## config.mk

```make
export PLATFORM = ihp-sg13g2
export DESIGN_NAME = ps2_kbd_rx
export DESIGN_NICKNAME = d
export VERILOG_FILES = /design/src/rtl/ps2_kbd_rx.sv
export SDC_FILE = /design/constraint.sdc
export NUM_CORES = 1
export LEC_CHECK = 0
export BUFFER_PORTS_ARGS = -buffer_cell sg13g2_buf_2
export CORE_MARGIN = 20
export CORE_UTILIZATION = 63
export CTS_CLUSTER_SIZE = 6
export DETAILED_ROUTE_END_ITERATION = 10
export PLACE_DENSITY = 0.91
export SYNTH_ARGS = -nofsm -noshare
export SYNTH_HDL_FRONTEND = slang
export SYNTH_SLANG_ARGS = --single-unit
```

## constraint.sdc

```tcl
create_clock -name clk -period 3.37 [get_ports clk]
set_input_delay 0.674 -clock clk [delete_from_list [all_inputs] [get_ports clk]]
set_output_delay 0.674 -clock clk [all_outputs]
set_load 0.005 [all_outputs]
```

## src/rtl/ps2_kbd_rx.sv

```systemverilog
// Host-side PS/2 keyboard receiver: line conditioning, 11-bit frame deserialiser,
// and 0xE0/0xF0 prefix folding into per-key make/break events.
module ps2_kbd_rx #(
    parameter int FILTER_LEN = 4,
    parameter int TIMEOUT    = 5000
) (
    input  logic       clk,
    input  logic       reset,
    input  logic       ps2_clk,
    input  logic       ps2_data,
    output logic [7:0] rx_byte,
    output logic       rx_valid,
    output logic       frame_err,
    output logic [7:0] key_code,
    output logic       key_break,
    output logic       key_ext,
    output logic       key_valid
);

    localparam int FL_W = $clog2(FILTER_LEN + 1);
    localparam int TO_W = $clog2(TIMEOUT + 1);

    typedef enum logic [1:0] {IDLE, DATA, PARITY, STOP} state_t;

    logic            clk_s1, clk_s2, data_s1, data_s2;
    logic            clk_filt, clk_filt_d;
    logic [FL_W-1:0] filt_cnt;
    logic            fall;

    state_t          state, state_d;
    logic [2:0]      bit_cnt, bit_cnt_d;
    logic [7:0]      shift, shift_d;
    logic            par_ok, par_ok_d;
    logic [TO_W-1:0] to_cnt, to_cnt_d;
    logic            done_ok, done_err;
    logic            ext_pend, brk_pend;

    // Two-flop synchronisers, then a run-length filter on the clock line.
    always_ff @(posedge clk) begin
        if (reset) begin
            clk_s1     <= 1'b1;
            clk_s2     <= 1'b1;
            data_s1    <= 1'b1;
            data_s2    <= 1'b1;
            clk_filt   <= 1'b1;
            clk_filt_d <= 1'b1;
            filt_cnt   <= '0;
        end else begin
            clk_s1     <= ps2_clk;
            clk_s2     <= clk_s1;
            data_s1    <= ps2_data;
            data_s2    <= data_s1;
            clk_filt_d <= clk_filt;
            if (clk_s2 != clk_filt) begin
                if (filt_cnt == FL_W'(FILTER_LEN - 1)) begin
                    clk_filt <= clk_s2;
                    filt_cnt <= '0;
                end else begin
                    filt_cnt <= filt_cnt + 1'b1;
                end
            end else begin
                filt_cnt <= '0;
            end
        end
    end

    assign fall = clk_filt_d & ~clk_filt;

    always_ff @(posedge clk) begin
        if (reset) begin
            state   <= IDLE;
            bit_cnt <= '0;
            shift   <= '0;
            par_ok  <= 1'b0;
            to_cnt  <= '0;
        end else begin
            state   <= state_d;
            bit_cnt <= bit_cnt_d;
            shift   <= shift_d;
            par_ok  <= par_ok_d;
            to_cnt  <= to_cnt_d;
        end
    end

    always_comb begin
        state_d   = state;
        bit_cnt_d = bit_cnt;
        shift_d   = shift;
        par_ok_d  = par_ok;
        to_cnt_d  = to_cnt;
        done_ok   = 1'b0;
        done_err  = 1'b0;

        if (state != IDLE) to_cnt_d = to_cnt + 1'b1;
        if (fall)          to_cnt_d = '0;

        case (state)
            IDLE: begin
                if (fall && !data_s2) begin
                    state_d   = DATA;
                    bit_cnt_d = '0;
                end
            end
            DATA: begin
                if (fall) begin
                    shift_d   = {data_s2, shift[7:1]};
                    bit_cnt_d = bit_cnt + 3'd1;
                    if (bit_cnt == 3'd7) state_d = PARITY;
                end
            end
            PARITY: begin
                if (fall) begin
                    par_ok_d = ^{shift, data_s2};
                    state_d  = STOP;
                end
            end
            STOP: begin
                if (fall) begin
                    if (data_s2 && par_ok) done_ok  = 1'b1;
                    else                   done_err = 1'b1;
                    state_d = IDLE;
                end
            end
            default: state_d = IDLE;
        endcase

        // A stalled frame is abandoned; a fall in the same cycle still wins.
        if (state != IDLE && !fall && to_cnt == TO_W'(TIMEOUT - 1)) begin
            state_d  = IDLE;
            to_cnt_d = '0;
            done_err = 1'b1;
        end
    end

    // rx_valid, frame_err and key_valid are single-cycle pulses with no back-pressure;
    // the data outputs hold their last value between pulses.
    always_ff @(posedge clk) begin
        if (reset) begin
            rx_byte   <= '0;
            rx_valid  <= 1'b0;
            frame_err <= 1'b0;
            key_code  <= '0;
            key_break <= 1'b0;
            key_ext   <= 1'b0;
            key_valid <= 1'b0;
            ext_pend  <= 1'b0;
            brk_pend  <= 1'b0;
        end else begin
            rx_valid  <= done_ok;
            frame_err <= done_err;
            key_valid <= 1'b0;
            if (done_ok) begin
                rx_byte <= shift;
                if (shift == 8'hE0) begin
                    ext_pend <= 1'b1;
                end else if (shift == 8'hF0) begin
                    brk_pend <= 1'b1;
                end else begin
                    key_valid <= 1'b1;
                    key_code  <= shift;
                    key_break <= brk_pend;
                    key_ext   <= ext_pend;
                    ext_pend  <= 1'b0;
                    brk_pend  <= 1'b0;
                end
            end
            if (done_err) begin
                ext_pend <= 1'b0;
                brk_pend <= 1'b0;
            end
        end
    end

endmodule

```

# After elaboration in Yosys (flattened, before gate mapping)
# Index checks and enable logic that the tools add are counted.
# word_totals
out_inout_bits	21
ff_bits	59
# classes
muxes	20
reduce_logical	23
n_eq_ne	15
n_bitwise	6
addsub	3
# op_table
cell	count
equality test 8 bit, second input constant	2
adder 13 x 1 -> 13 bit, second input constant	1
equality test 13 bit, second input constant	1
inequality test 2 bit, second input constant	6
2-to-1 mux 1 bit	11
2-to-1 mux 2 bit	5
AND reduction 2 bit	5
OR reduction 3 bit	3
XOR reduction 9 bit	1
one-hot mux 2 bit (4 select lines)	1
adder 3 x 1 -> 3 bit, second input constant	2
2-to-1 mux 3 bit	2
one-hot mux 3 bit (2 select lines)	1
AND reduction 3 bit	2
NOT 1 bit	5
AND reduction 5 bit	1
equality test 2 bit, second input constant	2
logical AND 1 bit	4
nonzero test 2 bit	2
OR reduction 2 bit	2
equality test 3 x 2 -> 1 bit, second input constant	1
equality test 3 bit, second input constant	1
equality test 2 x 1 -> 1 bit, second input constant	1
logical NOT 1 bit	2
3 further kinds	3

# Logic depth before layout (Yosys ltp)
# Gate-level depths: netlist of run 1.
# depth
depth_word	7
mapped_depth	6

# Worst setup path after synthesis of run 1
# OpenSTA, ideal clock, no wires.
# synth_path
path_type	input -> register
startpoint	in reset
endpoint	reg par_ok
required_ns	3.243
setup_ns	0.127
stages	5
t_arrival_ns	1.185
path_slack_ns	2.059
path_cell_list	buf_1 nor4_1 nand2b_1 mux2_1 o21ai_1
# synth_rtl
item	line	text
from (decl)	8	input logic reset,
to (signal assigned)	80	par_ok <= par_ok_d;
to (decl)	33	logic par_ok, par_ok_d;

# Final worst setup path of run 1
# layout_path
startpoint	reg clk_filt
endpoint	reg key_ext
# layout_via
elab_chain_len	5
# layout_lines
item	line	text
from (decl)	26	logic clk_filt, clk_filt_d;
from (signal assigned)	56	clk_filt <= clk_s2;
NOT 1 bit	67	assign fall = clk_filt_d & ~clk_filt;
bitwise AND 1 bit	67	
2-to-1 mux 1 bit	118	if (fall) begin
2-to-1 mux 1 bit	97	case (state)
AND reduction 3 bit (no line)	-	
to (signal assigned)	162	key_ext <= ext_pend;
to (decl)	16	output logic key_ext,
# No other way between the ends.
# A chain may end at the register's enable or synchronous reset.

==> metrics.txt, run 1 <==
FMAX 658 MHz; critical path type reg -> reg; max cap viols 0; syn_area_per_cell 17.8 um2; Hold Path Class reg -> reg; Die Area 16500 um2; clk root buf buf_4; hold_ws 0.286 ns; Metal2 Wirelength 4.63 mm; power density over the cells 253 nW/um2; WL Metal3 3.13 mm; RSZ-0062 raised after global routing no; io pins 25; dpl hpwl 5.73 mm; Yosys Warn Count 1; Post-Place Cells 362; failing checks fanout limit; Post-DP Area 5580 um2; Worst EP arrival 1.73 ns; setup_tns 0 ns; Core Box Area 7340 um2; # Taps 0; die outline height 129 um; outcome complete, but fails checks; largest net degree at the start of global routing 17; Residual DRC 0; post-synth cell types 27; grt ovf 0; antenna viol nets, final 0; Worst Tran Pin Value 0.612 ns; total wire length 8.07 mm; worst-path cell chain nor2b_1 -> nand4_1 -> buf_1 -> nor2_2 -> nand2_1 -> a21oi_1; Synth Instances 278; Total Routing Usage GR 7.39%; Seq cells post-synth 59; CP required 3.58 ns; gp weighted congestion 0.480; 1st-iter DRT viols 109; clock latency reported for the late side of the worst-skew pair 0.33 ns; DR WL/cell 21.0 um; Area Growth Syn to Fin 21.3%; Post-Layout Cell Count 384; CTS buffer count 17; Num Clock Sinks 59; TritonRoute pass-1 iters 4; max-fanout violation count 1; routed vias 2180; worst vdd ir 1.66 mV; PortBufs 24; Die Width 129 um; Worst Setup End Kind register; PostCTS Resize Cnt 0; Fin. Hold Viols 0; share of cells above drive strength 1 14.1%; Final Cycle Share 45.1%; slowest stage cell, crit path nand4_1; Antenna Cells 0; crit path time final 1.52 ns; initial antenna violation count 0; Rel. slew slack 75.6%; Mapped Area 4950 um2; Pins Over Slew Limit 0; hold buffers post-CTS 0; Worst-path clk slew 0.03 ns; Post-CTS Setup Repair Bufs 0; H-tree Lvls 4; CTS tree built; nets 385; CP top delay family simple AND/OR/NAND/NOR gates; critical-path maximum fanout 8; commonest cells after routing, fill and taps aside dfrbpq_1 (59), tiehi (59), nand2_1 (51); Bufs and invs on worst path 1; routed wl Metal4 296 um; first-pass GRT wire length 13.3 mm; Initial Util 67.4%; Finished Cell Area 6000 um2; vias in the first global route 2210; register area share after synthesis 58.4%; leakage power 0.115 uW; final setup fails 0; Site Rows 22; Final Skew 0.00441 ns; Worst path max stage delay 0.40 ns; Startpoint Class register; post-DR vias/cell 5.68; number of fillers in the final layout 305; Longest Clk Path Bufs 2
cells by family (layout without fill, tap and decap cells):
| family | after synthesis | after routing | synth area share, % |
|---|---|---|---|
| other cells | 1 | 59 | 0.147 |
| compound gates | 48 | 48 | 8.87 |
| simple gates | 128 | 128 | 22.7 |
| flops | 59 | 59 | 58.4 |
| buf+inv | 19 | 67 | 2.90 |
| mux | 3 | 3 | 1.10 |
| xor+xnor | 20 | 20 | 5.87 |
final cells by class:
class                           instances  area, um2  share of cell area (%)
Sequential cell                        59       2890                    48.1
Timing Repair Buffer                   39        327                    5.44
Clock inverter                          5       27.2                   0.453
Multi-Input combinational cell        199       1910                    31.8
Inverter                                6       32.7                   0.544
Tie cell                               59        428                    7.13
Clock buffer                           17        392                    6.53
synth_stat cells:
cell type | number | area share (%)
dfrbpq_1 | 59 | 58
nand2_1 | 51 | 7.5
a21oi_1 | 35 | 6.4
nor3_1 | 14 | 2.6
buf_1 | 12 | 1.8
o21ai_1 | 12 | 2.2
nor2_1 | 11 | 1.6
nor2_2 | 11 | 2.4
xnor2_1 | 11 | 3.2
xor2_1 | 9 | 2.6
nor4_1 | 8 | 1.8
nand3_1 | 7 | 1.3
or2_1 | 7 | 1.3
inv_1 | 6 | 0.66
nand2b_1 | 5 | 0.92
nand4_1 | 4 | 0.88
nor2b_1 | 4 | 0.73
mux2_1 | 3 | 1.1
a21o_1 | 1 | 0.26
and2_1 | 1 | 0.18
and3_1 | 1 | 0.26
and4_1 | 1 | 0.29
buf_8 | 1 | 0.48
nor3_2 | 1 | 0.33
nor4_2 | 1 | 0.44
or3_1 | 1 | 0.26
tiehi | 1 | 0.15
path summary, 6_finish.rpt:
| check | from | cells after the start | endpoint | slack [ns] |
|---|---|---|---|---|
| min reg2reg | filt_cnt[2] | 2 | filt_cnt[2] | 0.29 |
| max | clk_filt | 6 | key_ext | 1.85 |
| max reg2reg | clk_filt | 6 | key_ext | 1.85 |
| min | filt_cnt[2] | 2 | filt_cnt[2] | 0.29 |
stage by stage:
stage               total power, uW  util, %  setup slack (ns)
finish                         1520     81.7              1.85
global route                   1560     81.7              1.70
CTS                            1520     81.7              1.87
detailed placement              971     76.0              1.89
global placement                971     76.0              1.95
floorplan                       968        -              2.06
per-layer routing:
metal	up-vias	GRT usage [%]	part of all wire [%]
Metal2	975	20.3	57
Metal3	65	10.5	39
Metal5	-	0	0.20
Metal1	1138	-	-
Metal4	2	0	3.7
where the power goes:
part           total, uW  switching [uW]  internal [uW]
logic               21.1            16.5           4.61
clock network        555             194            361
registers            943            1.08            942
total               1520             211           1310
state kept, by name (all words and copies together) (netlist names), 2 cells and up:
signal    count
bit_cnt       3
filt_cnt      3
key_code      8
rx_byte       8
shift         8
state         2
to_cnt       13
worst register-to-register path: stages (launching register included):
cell	delay, ns
dfrbpq_1	0.21
nor2b_1	0.19
nand4_1	0.40
buf_1	0.24
nor2_2	0.18
nand2_1	0.10
a21oi_1	0.07
Power figures use the tool's default switching activity.
==> run 2: changes to the inputs <==
- CORE_UTILIZATION: 63 -> 58
- PLACE_DENSITY: 0.91 -> 0.85
- clock period: 3.37 -> 1.5 ns (I/O delays scaled with it)
==> metrics.txt, run 2 (synthesis gave the netlist of run 1 again) <==
PostCTS Resize Cnt 0; Net Sw Frac 13.8%; number of fillers in the final layout 354; Initial Util 61.8%; clock latency reported for the late side of the worst-skew pair 0.33 ns; Reg area 2890 um2; Worst Tran Pin Value 0.341 ns; final setup fails 0; slowest stage cell, crit path nand4_1; Area Growth Syn to Fin 21.9%; final worst slack 0.224 ns; CP required 1.71 ns; Site Rows 23; power share of the combinational group 1.3%; Largest Register to_cnt; clk root buf buf_4; Die Width 132 um; DP Worst Slack 0.234 ns; CTS buffer count 17; max cap viols 0; Power Internal 2940 uW; Residual DRC 0; setup_tns 0 ns; 1st-iter DRT viols 107; TritonRoute pass-1 iters 4; Post-DP Area 5610 um2; nets 388; Num Clock Sinks 59; worst vdd ir 6.33 mV; Fin. Hold Viols 0; sequential power share 62.1%; gp weighted congestion 0.487; Worst path max stage delay 0.24 ns; Clock power frac 36.5%; initial antenna violation count 0; hold buffers post-CTS 0; Final Skew 0.00374 ns; Core Box Area 8010 um2; # Taps 0; share of cells above drive strength 1 14.5%; die outline height 132 um; Hold Path Class in -> reg; io pins 25; dpl hpwl 5.69 mm; RSZ-0062 raised after global routing no; Pins Over Slew Limit 0; power density over the cells 566 nW/um2; Final Cycle Share 85.1%; DR WL/cell 19.2 um; worst-path cell chain nor2b_1 -> nand4_1 -> buf_1 -> buf_2 -> o21ai_1 -> a21oi_1; area taken by multi-input logic gates 1910 um2; max-fanout violation count 1; routed wl Metal4 137 um; Antenna Cells 0; Worst-path clk slew 0.03 ns; PortBufs 24; Finished Cell Area 6030 um2; total wire length 7.41 mm; leakage power 0.153 uW; commonest cells after routing, fill and taps aside dfrbpq_1 (59), tiehi (59), nand2_1 (51); Rel. slew slack 86.4%; largest net degree at the start of global routing 17; Worst Setup End Kind register; H-tree Lvls 4; number of flip-flops in the largest register 13; antenna viol nets, final 0; Core Util, Final 75.2%; crit path time final 1.28 ns; hold_ws 0.141 ns; first-pass GRT wire length 12.2 mm; WL Metal3 3.19 mm; critical path type reg -> reg; Longest Clk Path Bufs 2; Total Routing Usage GR 6.33%; critical-path maximum fanout 8; Worst EP arrival 1.48 ns; post-DR vias/cell 5.30; CTS tree built; outcome complete, but fails checks; Startpoint Class register; vias in the first global route 2117; Die Area 17500 um2; grt ovf 0; Post-CTS Setup Repair Bufs 0; FMAX 783 MHz; failing checks fanout limit; routed vias 2053; net switching power 472 uW; Metal2 Wirelength 4.08 mm
[run 2: changes by cell type in the layout (fill, tap and decap cells not counted), sizes merged]
| cell | previous run | this run |
|---|---|---|
| buf | 56 | 59 |
[run 2: worst paths after layout]
kind                                  start           to  slack [ns]  cells past startpoint
worst max-delay path               clk_filt  key_code[1]        0.22                      6
worst max register to register     clk_filt  key_code[1]        0.22                      6
worst min register to register  filt_cnt[2]  filt_cnt[2]        0.27                      2
worst min-delay path                ps2_clk       clk_s1        0.14                      2
[run 2: cell type report]
| type | count | share of cell area (%) |
|---|---|---|
| clock buffer | 17 | 6.50 |
| clock inverter | 5 | 0.451 |
| timing repair buffer | 42 | 5.84 |
| sequential | 59 | 47.9 |
| inverter | 6 | 0.542 |
| tie | 59 | 7.10 |
| multi-input combinational | 199 | 31.6 |
[run 2: power groups by stage]
stage | clock [uW] | combinational (uW) | sequential, uW
after floorplan | 0 | 36.5 | 2140
after global placement | 0 | 42.4 | 2140
after detailed placement | 0 | 43.2 | 2140
after CTS | 1270 | 43.4 | 2120
after global routing | 1340 | 53.0 | 2120
final | 1250 | 45.8 | 2120
[run 2: per-stage QoR]
| stage | power [uW] | instances |
|---|---|---|
| after global routing | 3510 | 387 |
| after floorplan | 2170 | 336 |
| final | 3410 | 387 |
| after global placement | 2180 | 365 |
| after detailed placement | 2180 | 365 |
| after CTS | 3430 | 387 |
[run 2: worst max-delay path, delay by kind of cell, from the launching register on]
kind	cells	cell delay, ns
and+or+nand+nor	2	0.41
DFF	1	0.21
buffers and inverters	2	0.34
AOI/OAI and AO/OA	2	0.19
[run 2: routing by layer]
| layer | track usage, % | vias up | share of wire [%] |
|---|---|---|---|
| Metal3 | 9.75 | 35 | 43 |
| Metal1 | - | 1141 | - |
| Metal2 | 16.3 | 877 | 55 |
| Metal5 | 0 | - | 0 |
| Metal4 | 0.161 | 0 | 1.8 |
==> run 3: changes to the inputs <==
- ABC_AREA: unset -> 1
==> metrics.txt, run 3 <==
clock latency reported for the late side of the worst-skew pair 0.33 ns; final setup fails 0; FMAX 789 MHz; R2R cell count 8; sequential power share 61.8%; power share of the combinational group 1.5%; critical-path maximum fanout 8; Seq cells post-synth 59; gp weighted congestion 0.487; Worst path max stage delay 0.24 ns; Net Sw Frac 14.2%; 1st-iter DRT viols 128; top post-synthesis cells by count dfrbpq_1 (59), a21oi_1 (34), inv_1 (31), nor2_1 (28), o21ai_1 (27); number of flip-flops in the largest register 13; total wire length 7.79 mm; Clock power frac 36.7%; Post-Layout Cell Count 394; H-tree Lvls 4; outcome complete, but fails checks; Area Growth Syn to Fin 22.3%; Worst Tran Pin Value 0.226 ns; post-synth cell types 26; Final Cycle Share 84.5%; antenna viol nets, final 0; Metal3 usage in global routing 9.74%; crit path time final 1.27 ns; # Taps 0; hold buffers post-CTS 0; leakage power 0.156 uW; most used cell, CP buf_1; Core Box Area 7930 um2; PostCTS Resize Cnt 0; Site Rows 23; Power Internal 2940 uW; TritonRoute pass-1 iters 4; commonest cells after routing, fill and taps aside dfrbpq_1 (59), tiehi (59), inv_1 (36); grt ovf 0; critical path type reg -> reg; Worst Setup End Kind register; R2R Path Start state[0]; CTS tree built; Synth area leaders dfrbpq_1 (59%), a21oi_1 (6.3%), o21ai_1 (5.0%); RSZ-0062 raised after global routing no; CTS buffer count 17; syn_area_per_cell 17.2 um2; worst hold endpoint rx_valid; CP required 1.70 ns; Fin. Hold Viols 0; Largest Register to_cnt; Rel. slew slack 91.0%; Top FF cell, synth dfrbpq_1; Metal2 usage 17.8%; initial antenna violation count 0; biggest area consumer among synthesized cells dfrbpq_1; Worst Min Path Start reset; nets 395; power density over the cells 576 nW/um2; share of cells above drive strength 1 15.0%; R2R setup slack 0.23 ns; Longest Clk Path Bufs 2; die outline height 132 um; Yosys Warn Count 1; number of fillers in the final layout 354; Synth Instances 283; DR WL/cell 19.8 um; post-DR vias/cell 5.35; Pins Over Slew Limit 0; failing checks fanout limit; slowest stage cell, crit path dfrbpq_1; Post-CTS Setup Repair Bufs 0; io pins 25; max cap viols 0; vias in the first global route 2139; clk root buf buf_4; Die Area 17300 um2; Residual DRC 0; hold path depth 2; Die Width 132 um; PortBufs 24; net switching power 487 uW; Mapped Area 4870 um2; Initial Util 61.4%; Startpoint Class register; worst vdd ir 2.87 mV; top cell type's share of synthesized area 59.4%; Num Clock Sinks 59; Hold Path Class in -> reg; Post-Place Cells 372; reg-to-reg critical path endpoint rx_byte[6]; worst-path cell chain inv_1 -> nor3_2 -> nand2_2 -> inv_4 -> buf_1 -> buf_1 -> o21ai_1 -> a21oi_1; setup_tns 0 ns; GRT busiest layer Metal2; Worst EP arrival 1.47 ns; max-fanout violation count 1; dpl hpwl 5.98 mm; Total Routing Usage GR 6.65%; GR Metal4 Demand/Resource 0.0814%; Antenna Cells 0; first-pass GRT wire length 12.7 mm; register area share after synthesis 59.4%; count leader, synth dfrbpq_1; Worst-path clk slew 0.03 ns; Final Skew 0.00660 ns; largest net degree at the start of global routing 17; routed vias 2107
-- run 3: cell count changes after synthesis, sizes merged, moves of 4 or more --
cell,delta
nand2,-20
nor3,-6
xor2,-6
o21ai,+15
nor2,+8
buf,-5
nand2b,+4
inv,+28
or2,-7
-- run 3: final cells by class --
type                       instances  area, um2  share of cell area (%)
multi-input combinational        181       1690                    28.4
tie                               59        428                    7.19
timing repair buffer              39        330                    5.55
clock buffer                      17        392                    6.58
clock inverter                     5       27.2                   0.457
sequential                        59       2890                    48.5
inverter                          34        198                    3.32
-- run 3: how the worst max path moves through the flow --
| stage | startpoint | endpoint | slack [ns] | depth (start not counted) |
|---|---|---|---|---|
| 6_report | state[0] | rx_byte[6] | 0.23 | 8 |
| 5_1_grt | clk_filt | rx_byte[6] | 0.12 | 9 |
| 4_1_cts | clk_filt | rx_byte[6] | 0.23 | 9 |
| 3_5_place_dp | state[0] | rx_byte[6] | 0.26 | 8 |
| 3_3_place_gp | clk_filt | rx_byte[5] | 0.34 | 9 |
| 2_1_floorplan | reset | to_cnt[12] | 0.55 | 6 |
-- run 3: logic make-up (layout without fill, tap and decap cells) --
| logic type | Yosys count | after routing | synth area share (%) |
|---|---|---|---|
| AND/OR/NAND/NOR | 105 | 105 | 18.9 |
| buffers and inverters | 42 | 95 | 5.78 |
| AO/OA/AOI/OAI | 63 | 63 | 11.9 |
| other | 1 | 59 | 0.149 |
| flip-flops | 59 | 59 | 59.4 |
| XOR/XNOR | 13 | 13 | 3.88 |
-- run 3: metrics by stage --
stage / utilization, % / worst slack [ns] / area (um2) / total power [uW] / hold WS (ns)
2_1_floorplan: - / 0.546 / 5290 / 2180 / 0.253
3_3_place_gp: 69.8 / 0.337 / 5540 / 2190 / 0.255
3_5_place_dp: 69.8 / 0.257 / 5540 / 2190 / 0.257
4_1_cts: 75.1 / 0.232 / 5950 / 3440 / 0.106
5_1_grt: 75.1 / 0.124 / 5950 / 3510 / 0.0909
6_report: 75.1 / 0.233 / 5950 / 3430 / 0.115
-- run 3: metal layers --
| metal | wire length, um | vias to the layer above |
|---|---|---|
| Metal5 | 0 | - |
| Metal4 | 207 | 0 |
| Metal2 | 4310 | 917 |
| Metal3 | 3280 | 45 |
| Metal1 | - | 1145 |
-- run 3: power by group through the flow --
stage                     registers [uW]  logic, uW  clock network (uW)
after floorplan                     2140       37.0                   0
after global placement              2140       46.7                   0
after detailed placement            2140       48.0                   0
after CTS                           2120       48.3                1270
after global routing                2120       59.8                1340
final                               2120       51.6                1260
-- run 3: worst max-delay path: cells and delay by family (launching register included) --
family	cells	cell delay, ns
AO/OA/AOI/OAI	2	0.18
buffers and inverters	4	0.46
flip-flops	1	0.24
AND/OR/NAND/NOR	2	0.26
